===== src/rtl/nibble_serial_adder_pkg.sv =====
// Shared types and constants for the nibble-serial adder.
package nibble_serial_adder_pkg;
   localparam int NIBBLE_W = 4;
   typedef enum logic [1:0] {IDLE, CALC, DONE} nsa_state_e;
endpackage


===== src/rtl/nibble_serial_adder_four_bit_adder.sv =====
// Single 4-bit ripple slice; the only arithmetic element of the serial adder.
module four_bit_adder
   import nibble_serial_adder_pkg::*;
(
   input  logic [NIBBLE_W-1:0] a,
   input  logic [NIBBLE_W-1:0] b,
   input  logic                cin,
   output logic [NIBBLE_W-1:0] sum,
   output logic                cout
);
   assign {cout, sum} = (NIBBLE_W+1)'(a) + (NIBBLE_W+1)'(b) + (NIBBLE_W+1)'(cin);
endmodule


===== src/rtl/nibble_serial_adder.sv =====
// WIDTH-bit adder that reuses one 4-bit slice, LSB nibble first, carry held in a register.
module nibble_serial_adder
   import nibble_serial_adder_pkg::*;
#(
   parameter int WIDTH = 16
)(
   input  logic             clk,
   input  logic             rst_n,
   input  logic             in_valid,
   output logic             in_ready,
   input  logic [WIDTH-1:0] in_a,
   input  logic [WIDTH-1:0] in_b,
   input  logic             in_cin,
   output logic             out_valid,
   input  logic             out_ready,
   output logic [WIDTH-1:0] out_sum,
   output logic             out_cout,
   output logic             out_overflow
);
   localparam int NIBBLES = WIDTH / NIBBLE_W;
   localparam int IDX_W   = (NIBBLES > 1) ? $clog2(NIBBLES) : 1;
   localparam int NIB_SH  = $clog2(NIBBLE_W);

   generate
      if ((WIDTH < NIBBLE_W) || ((WIDTH % NIBBLE_W) != 0)) begin : g_width_chk
         $error("nibble_serial_adder: WIDTH must be a multiple of 4 and >= 4");
      end
   endgenerate

   nsa_state_e          state;
   logic [IDX_W-1:0]    idx;
   logic                carry;
   logic [WIDTH-1:0]    a_q, b_q;
   logic [IDX_W+NIB_SH-1:0] bit_ofs;
   logic [NIBBLE_W-1:0] nib_a, nib_b, nib_sum;
   logic                nib_cout;
   logic                last;

   // bit offset of the current nibble = idx * 4
   assign bit_ofs = {idx, NIB_SH'(0)};
   assign nib_a   = NIBBLE_W'(a_q >> bit_ofs);
   assign nib_b   = NIBBLE_W'(b_q >> bit_ofs);
   assign last    = (idx == IDX_W'(NIBBLES-1));

   assign in_ready  = (state == IDLE);
   assign out_valid = (state == DONE);

   four_bit_adder u_add (
      .a    (nib_a),
      .b    (nib_b),
      .cin  (carry),
      .sum  (nib_sum),
      .cout (nib_cout)
   );

   always_ff @(posedge clk) begin
      if (!rst_n) begin
         state        <= IDLE;
         idx          <= '0;
         carry        <= 1'b0;
         a_q          <= '0;
         b_q          <= '0;
         out_sum      <= '0;
         out_cout     <= 1'b0;
         out_overflow <= 1'b0;
      end else begin
         case (state)
            IDLE: if (in_valid) begin
               a_q     <= in_a;
               b_q     <= in_b;
               carry   <= in_cin;
               idx     <= '0;
               out_sum <= '0;
               state   <= CALC;
            end
            CALC: begin
               // out_sum was cleared at acceptance, so OR-ing in each slice is a plain write
               out_sum <= out_sum | (WIDTH'(nib_sum) << bit_ofs);
               carry   <= nib_cout;
               idx     <= idx + IDX_W'(1);
               if (last) begin
                  out_cout     <= nib_cout;
                  out_overflow <= (a_q[WIDTH-1] == b_q[WIDTH-1]) &&
                                  (nib_sum[NIBBLE_W-1] != a_q[WIDTH-1]);
                  state        <= DONE;
               end
            end
            DONE: if (out_ready) state <= IDLE;
            default: state <= IDLE;
         endcase
      end
   end
endmodule


===== config.mk =====
export PLATFORM = ihp-sg13g2
export DESIGN_NAME = nibble_serial_adder
export DESIGN_NICKNAME = d
export VERILOG_FILES = /design/src/rtl/nibble_serial_adder_pkg.sv /design/src/rtl/nibble_serial_adder_four_bit_adder.sv /design/src/rtl/nibble_serial_adder.sv
export SDC_FILE = /design/constraint.sdc
export NUM_CORES = 1
export LEC_CHECK = 0
export BUFFER_PORTS_ARGS = -buffer_cell sg13g2_buf_2
export CAP_MARGIN = 0
export CORE_MARGIN = 20
export CORE_UTILIZATION = 25
export CTS_BUF_LIST = sg13g2_buf_2 sg13g2_buf_4 sg13g2_buf_8
export DETAILED_ROUTE_END_ITERATION = 10
export PLACE_DENSITY_LB_ADDON = 0.2
export SLEW_MARGIN = 15
export SYNTH_ARGS = -nofsm -noshare
export SYNTH_HDL_FRONTEND = slang
export SYNTH_SLANG_ARGS = --single-unit

===== constraint.sdc =====
create_clock -name clk -period 4.7 [get_ports clk]
set_clock_uncertainty 0.05 [all_clocks]
set_input_delay 0.47 -clock clk [delete_from_list [all_inputs] [get_ports clk]]
set_output_delay 0.47 -clock clk [all_outputs]
set_load 0.03 [all_outputs]

==> run_summary.xml, run 1 <==
<?xml version="1.0" encoding="UTF-8"?>
<metrics>
  <group name="grt">
    <metric name="initial_antenna_violation_count" unit="">0</metric>
    <metric name="overflow" unit="">0</metric>
    <metric name="grt_pass1_vias" unit="">2411</metric>
    <metric name="grt_start_max_net_pins" unit="">9</metric>
    <metric name="grt_first_pass_wirelength" unit="mm">16.1</metric>
    <metric name="gr-usage-all-layers" unit="%">4.33</metric>
  </group>
  <group name="setup_path">
    <metric name="timing.reg2reg.setup_slack" unit="ns">2.68</metric>
    <metric name="critical-path-top-delay-family" unit="">multiplexers</metric>
    <metric name="crit_path_cell_trace" unit="">buf_1 -&gt; mux4_1 -&gt; xor2_1 -&gt; and2_1 -&gt; a21o_1 -&gt; nor4_2 -&gt; mux2_1 -&gt; a21oi_2</metric>
    <metric name="slowest_delay" unit="ns">0.38</metric>
    <metric name="crit_path_end_kind" unit="">flip-flop</metric>
    <metric name="signal_arrival_time_at_the_worst_endpoint" unit="ns">2.03</metric>
    <metric name="cp_slowest_cell" unit="">mux4_1</metric>
    <metric name="timing.critical_path.from_type" unit="">flip-flop</metric>
    <metric name="criticalPathCategory" unit="">flip-flop to flip-flop</metric>
    <metric name="reg2regPathDepth" unit="">8</metric>
    <metric name="worstSetupPathDepth" unit="">8</metric>
    <metric name="cp_data_required_time" unit="ns">4.70</metric>
    <metric name="launch_point_of_the_worst_reg_to_reg_path" unit="">idx[0]</metric>
    <metric name="cp_num_buf_inv" unit="">1</metric>
    <metric name="r2r_end" unit="">out_overflow</metric>
    <metric name="path_max_fanout" unit="">8</metric>
  </group>
  <group name="finish">
    <metric name="layout-drive-gt1-share" unit="%">16.6</metric>
    <metric name="register_area" unit="µm²">2690</metric>
    <metric name="layout.nets" unit="">454</metric>
    <metric name="mostFrequentLayoutCells" unit="">buf_2 (56), dfrbpq_1 (55), tiehi (55)</metric>
    <metric name="nFillCells" unit="">1357</metric>
    <metric name="antennaDiodeCount" unit="">0</metric>
    <metric name="layout.cells.most_common" unit="">buf_2</metric>
    <metric name="multiInputGateArea" unit="µm²">2130</metric>
    <metric name="flow.area_growth_from_synthesis" unit="%">20.2</metric>
    <metric name="finalInstanceArea" unit="µm²">6170</metric>
  </group>
  <group name="placed_design">
    <metric name="port_buffers" unit="">56</metric>
    <metric name="detailedPlace.worstSlack" unit="ns">2.67</metric>
    <metric name="gpl.final_weighted_congestion" unit="">0.511</metric>
    <metric name="postPlaceCellArea" unit="µm²">5950</metric>
    <metric name="place.detailed.hpwl" unit="mm">8.63</metric>
  </group>
  <group name="yosys">
    <metric name="avgSynthCellArea" unit="µm²">17.5</metric>
    <metric name="number_of_unique_standard_cell_types_used_by_synthesis" unit="">33</metric>
    <metric name="synth_area" unit="µm²">5130</metric>
    <metric name="post_synthesis_sequential_element_count" unit="">55</metric>
    <metric name="post_synth_inst_count" unit="">294</metric>
    <metric name="ys_seq_area_share" unit="%">52.5</metric>
    <metric name="yosys_warnings" unit="">1</metric>
  </group>
  <group name="floorplanning">
    <metric name="chipWidth" unit="µm">183</metric>
    <metric name="starting_density_of_the_core" unit="%">25.6</metric>
    <metric name="nWellTaps" unit="">0</metric>
    <metric name="design.portCount" unit="">57</metric>
    <metric name="die_footprint" unit="µm²">33600</metric>
    <metric name="die_h" unit="µm">183</metric>
    <metric name="fp-row-count" unit="">37</metric>
    <metric name="core_region" unit="µm²">20000</metric>
  </group>
  <group name="clock_tree">
    <metric name="cts.hold.buffers_added" unit="">0</metric>
    <metric name="clockRootBuffer" unit="">buf_8</metric>
    <metric name="clkSlewWorstSetupHoldPaths" unit="ns">0.03</metric>
    <metric name="htreeDepth" unit="">3</metric>
    <metric name="postCtsSetupBuffers" unit="">0</metric>
    <metric name="cts_tree" unit="">done</metric>
    <metric name="clk_latency" unit="ns">0.18</metric>
    <metric name="clock_buffer_count_from_cts" unit="">9</metric>
    <metric name="clockBufferDepth" unit="">2</metric>
    <metric name="tritoncts_num_sinks" unit="">55</metric>
    <metric name="postCtsResizedCells" unit="">0</metric>
  </group>
  <group name="routing">
    <metric name="num_vias" unit="">2224</metric>
    <metric name="route.antenna.remaining_nets" unit="">0</metric>
    <metric name="wl" unit="mm">10.5</metric>
    <metric name="drt_iter0_markers" unit="">73</metric>
    <metric name="detail_route.drc_violations" unit="">0</metric>
    <metric name="detailedRoute.firstPassIterationCount" unit="">4</metric>
    <metric name="drt-vias-per-instance" unit="">5.35</metric>
    <metric name="routedWlPerCell" unit="µm">25.3</metric>
  </group>
  <group name="timing">
    <metric name="number_of_max_fanout_violations_in_the_final_report" unit="">0</metric>
    <metric name="setup_viol_count_final" unit="">0</metric>
    <metric name="worstMarginPinSlew" unit="ns">0.395</metric>
    <metric name="grt_setup_unrepaired" unit="">false</metric>
    <metric name="timing.max_slew.rel_slack" unit="%">84.2</metric>
    <metric name="max_freq" unit="GHz">0.494</metric>
    <metric name="maxSlewViolCount" unit="">0</metric>
    <metric name="finalCriticalPeriod" unit="ns">2.02</metric>
    <metric name="holdWs" unit="ns">0.227</metric>
    <metric name="timing.final.crit_share" unit="%">43.0</metric>
    <metric name="totalNegativeSetupSlack" unit="ns">0</metric>
    <metric name="final_hold_viol_count" unit="">0</metric>
    <metric name="post-route-worst-setup-slack" unit="ns">2.68</metric>
  </group>
  <group name="pwr">
    <metric name="vdd_ir_drop_max" unit="V">0.00260</metric>
    <metric name="cellLeakagePower" unit="nW">884</metric>
    <metric name="powerDensity" unit="nW/µm²">165</metric>
  </group>
  <group name="job">
    <metric name="cap_viol_max_count" unit="">0</metric>
  </group>
  <group name="worst_hold_path">
    <metric name="hold_crit_start" unit="">out_sum[2]</metric>
    <metric name="holdPathStages" unit="">2</metric>
    <metric name="hold_path_class" unit="">flip-flop to flip-flop</metric>
    <metric name="min_delay_worst_endpoint" unit="">out_sum[2]</metric>
  </group>
  <group name="outcome">
    <metric name="outcome" unit="">finished clean</metric>
  </group>
</metrics>
==> worst max-delay path by stage <==
| stage | startpoint | to | slack (ns) |
|---|---|---|---|
| after floorplan | idx[0] | out_overflow | 3.14 |
| after global routing | idx[0] | out_overflow | 2.54 |
| after global placement | idx[0] | out_overflow | 2.76 |
| after detailed placement | idx[0] | out_overflow | 2.67 |
| after CTS | idx[0] | out_overflow | 2.65 |
| final | idx[0] | out_overflow | 2.68 |
==> final cells by class <==
class	instances	share of cell area [%]
timing repair buffer	82	11.3
tie	55	6.47
clock inverter	1	0.0883
multi-input combinational	209	34.5
inverter	5	0.441
sequential	55	43.7
clock buffer	9	3.44
==> through the flow <==
stage	std cells	total power, W	util [%]
2_1_floorplan	348	0.000737	-
3_3_place_gp	406	0.000765	29.7
3_5_place_dp	406	0.000766	29.7
4_1_cts	416	0.00103	30.8
5_1_grt	416	0.00105	30.8
6_report	416	0.00101	30.8
==> synth_stat cells, drive strengths merged <==
master	count	area share, %
a21o	1	0.25
a21oi	42	7.5
a221oi	1	0.28
a22oi	12	2.5
and2	6	1.1
and3	1	0.25
buf	24	5.3
dfrbpq	55	53
inv	5	0.53
mux2	2	0.71
mux4	8	5.9
nand2	39	5.5
nand2b	2	0.35
nand3	35	6.2
nand3b	1	0.25
nand4	1	0.21
nor2	31	4.4
nor2b	2	0.35
nor3	2	0.50
nor4	2	0.64
o21ai	11	1.9
or2	2	0.35
or3	1	0.28
tiehi	1	0.14
xnor2	5	1.4
xor2	2	0.57
==> registers in the layout, summed over array words and instances, names as in the netlist <==
name          flops
out_overflow      1
idx               2
out_cout          1
state             2
carry             1
out_sum          16
b_q              16
a_q              16
==> power breakdown <==
group / switching (W) / internal (W) / total, W
clock: 0.000113 / 0.000142 / 0.000256
sequential: 0.00000816 / 0.000656 / 0.000665
combinational: 0.0000538 / 0.0000400 / 0.0000939
total: 0.000175 / 0.000838 / 0.00101
==> kinds of logic (layout without fill, tap and decap cells) <==
kind of cell,count (synthesis),after routing,share of synthesized area [%]
compound gates,67,67,12.5
xor+xnor,7,7,1.98
buf+inv,29,97,5.84
flops,55,55,52.5
mux,10,10,6.65
other cells,1,55,0.141
simple gates,125,125,20.3
==> worst register-to-register path, stage by stage, from the launching register on <==
cell,delay [ns]
dfrbpq_1,0.18
buf_1,0.33
mux4_1,0.38
xor2_1,0.16
and2_1,0.10
a21o_1,0.12
nor4_2,0.28
mux2_1,0.23
a21oi_2,0.07
==> routing by layer <==
metal / vias up / track usage [%] / wire, µm
Metal1: 1272 / - / -
Metal2: 944 / 9.84 / 5440
Metal3: 8 / 7.68 / 5050
Metal4: 0 / 0 / 32
Metal5: - / 0 / 0
No activity file was read; power rests on OpenSTA's default activity.
==> run 2: changes to the inputs <==
Clock period 4.7 ns to 2.05 ns, I/O delays scaled along.
==> run_summary.xml, run 2 (same netlist as run 1, synthesis figures left out) <==
<?xml version="1.0" encoding="UTF-8"?>
<metrics>
  <group name="clock_tree">
    <metric name="postCtsResizedCells" unit="">0</metric>
    <metric name="clk_latency" unit="ns">0.18</metric>
    <metric name="postCtsSetupBuffers" unit="">0</metric>
    <metric name="clockBufferDepth" unit="">2</metric>
    <metric name="tritoncts_num_sinks" unit="">55</metric>
    <metric name="cts.hold.buffers_added" unit="">0</metric>
    <metric name="htreeDepth" unit="">3</metric>
    <metric name="clockRootBuffer" unit="">buf_8</metric>
    <metric name="cts_tree" unit="">done</metric>
    <metric name="clock_buffer_count_from_cts" unit="">9</metric>
    <metric name="clkSlewWorstSetupHoldPaths" unit="ns">0.03</metric>
  </group>
  <group name="outcome">
    <metric name="outcome" unit="">finished clean</metric>
  </group>
  <group name="floorplanning">
    <metric name="starting_density_of_the_core" unit="%">25.6</metric>
    <metric name="core_region" unit="µm²">20000</metric>
    <metric name="die_h" unit="µm">183</metric>
    <metric name="die_footprint" unit="µm²">33600</metric>
    <metric name="design.portCount" unit="">57</metric>
    <metric name="nWellTaps" unit="">0</metric>
    <metric name="fp-row-count" unit="">37</metric>
    <metric name="chipWidth" unit="µm">183</metric>
  </group>
  <group name="routing">
    <metric name="metal3_wirelength" unit="mm">5.07</metric>
    <metric name="detail_route.drc_violations" unit="">0</metric>
    <metric name="drt-vias-per-instance" unit="">5.44</metric>
    <metric name="wl" unit="mm">10.5</metric>
    <metric name="routedWlPerCell" unit="µm">25.1</metric>
    <metric name="drt_iter0_markers" unit="">89</metric>
    <metric name="num_vias" unit="">2274</metric>
    <metric name="metal4RoutedLength" unit="µm">42</metric>
    <metric name="route.antenna.remaining_nets" unit="">0</metric>
    <metric name="detailedRoute.firstPassIterationCount" unit="">4</metric>
    <metric name="routedLengthmetal2" unit="mm">5.39</metric>
  </group>
  <group name="timing">
    <metric name="max_freq" unit="GHz">0.578</metric>
    <metric name="finalCriticalPeriod" unit="ns">1.73</metric>
    <metric name="worstMarginPinSlew" unit="ns">0.309</metric>
    <metric name="maxSlewViolCount" unit="">0</metric>
    <metric name="setup_viol_count_final" unit="">0</metric>
    <metric name="grt_setup_unrepaired" unit="">false</metric>
    <metric name="post-route-worst-setup-slack" unit="ns">0.320</metric>
    <metric name="number_of_max_fanout_violations_in_the_final_report" unit="">0</metric>
    <metric name="timing.max_slew.rel_slack" unit="%">87.7</metric>
    <metric name="final_hold_viol_count" unit="">0</metric>
    <metric name="totalNegativeSetupSlack" unit="ns">0</metric>
    <metric name="timing.final.crit_share" unit="%">84.4</metric>
  </group>
  <group name="job">
    <metric name="cap_viol_max_count" unit="">0</metric>
  </group>
  <group name="setup_path">
    <metric name="signal_arrival_time_at_the_worst_endpoint" unit="ns">1.73</metric>
    <metric name="path_max_fanout" unit="">8</metric>
    <metric name="cp_data_required_time" unit="ns">2.05</metric>
    <metric name="criticalPathCategory" unit="">flip-flop to flip-flop</metric>
    <metric name="timing.critical_path.from_type" unit="">flip-flop</metric>
    <metric name="crit_path_end_kind" unit="">flip-flop</metric>
  </group>
  <group name="grt">
    <metric name="grt_start_max_net_pins" unit="">9</metric>
    <metric name="grt_pass1_vias" unit="">2534</metric>
    <metric name="overflow" unit="">0</metric>
    <metric name="gr-usage-all-layers" unit="%">4.30</metric>
    <metric name="initial_antenna_violation_count" unit="">0</metric>
    <metric name="grt_first_pass_wirelength" unit="mm">16.3</metric>
  </group>
  <group name="placed_design">
    <metric name="place.detailed.hpwl" unit="mm">8.58</metric>
    <metric name="detailedPlace.worstSlack" unit="ns">0.316</metric>
    <metric name="port_buffers" unit="">56</metric>
    <metric name="gpl.final_weighted_congestion" unit="">0.509</metric>
  </group>
  <group name="finish">
    <metric name="layout-drive-gt1-share" unit="%">17.2</metric>
    <metric name="flow.area_growth_from_synthesis" unit="%">20.5</metric>
    <metric name="antennaDiodeCount" unit="">0</metric>
    <metric name="nFillCells" unit="">1367</metric>
    <metric name="layout_top_registers" unit="">a_q x16, b_q x16, out_sum x16</metric>
    <metric name="layout.cells.most_common" unit="">buf_2</metric>
    <metric name="mostFrequentLayoutCells" unit="">buf_2 (59), dfrbpq_1 (55), tiehi (55)</metric>
    <metric name="layout.nets" unit="">456</metric>
  </group>
  <group name="pwr">
    <metric name="gate_power_share" unit="%">9.3</metric>
    <metric name="switch_pwr" unit="W">0.000397</metric>
    <metric name="internal_power_summed_over_all_cells" unit="W">0.00192</metric>
    <metric name="p_total" unit="W">0.00232</metric>
    <metric name="powerDensity" unit="nW/µm²">375</metric>
    <metric name="p_sw_share" unit="%">17.1</metric>
    <metric name="vdd_ir_drop_max" unit="V">0.00313</metric>
    <metric name="seqPwrFrac" unit="%">65.7</metric>
    <metric name="cellLeakagePower" unit="nW">880</metric>
    <metric name="clock_power_share" unit="%">25.1</metric>
  </group>
  <group name="worst_hold_path">
    <metric name="hold_path_class" unit="">primary input to flip-flop</metric>
  </group>
</metrics>
run 2: changes by cell type in the layout (fill, tap and decap cells not counted), sizes merged:
| cell | previous run | this run |
|---|---|---|
| buf | 91 | 93 |
run 2: power by group through the flow:
stage,Clock (W),Combinational (W),Sequential [W]
after global routing,0.000634,0.000243,0.00153
final,0.000582,0.000215,0.00152
after global placement,0,0.000213,0.00154
after CTS,0.000604,0.000218,0.00152
after floorplan,0,0.000155,0.00153
after detailed placement,0,0.000217,0.00154
run 2: final timing paths:
check / endpoint / depth (start not counted) / start / slack (ns)
setup reg to reg: out_sum[15] / 9 / idx[0] / 0.32
hold / removal: a_q[6] / 3 / in_a[6] / 0.15
setup / recovery: out_sum[15] / 9 / idx[0] / 0.32
hold reg to reg: out_sum[3] / 2 / out_sum[3] / 0.23
run 2: through the flow:
stage,utilization [%],hold slack (ns),instance area [µm²],instances
2_1_floorplan,-,0.227,5520,348
3_3_place_gp,29.8,0.222,5970,408
3_5_place_dp,29.8,0.222,5970,408
4_1_cts,30.9,0.140,6190,418
5_1_grt,30.9,0.144,6190,418
6_report,30.9,0.152,6190,418
run 2: metal layers:
layer	global-route usage, %	share of wire [%]
Metal2	10.0	51
Metal3	7.46	48
Metal4	0	0.40
Metal5	0	0
run 2: cell type report:
class | instances | area (µm²) | area share [%]
repair buffers | 84 | 717 | 11.6
tie cells | 55 | 399 | 6.45
clock buffers | 9 | 212 | 3.43
flip-flops and latches | 55 | 2690 | 43.6
clock inverters | 1 | 5.44 | 0.0880
multi-input cells | 209 | 2130 | 34.4
inverters | 5 | 27.2 | 0.440
run 2: worst max-delay path, stage by stage (launching register included):
cell and delay [ns]:
dfrbpq_1 0.18, buf_2 0.21, mux4_1 0.33, xor2_1 0.15, and2_1 0.10, a21o_1 0.12, nor4_2 0.17, buf_1 0.15
a22oi_1 0.08, nor2_1 0.07
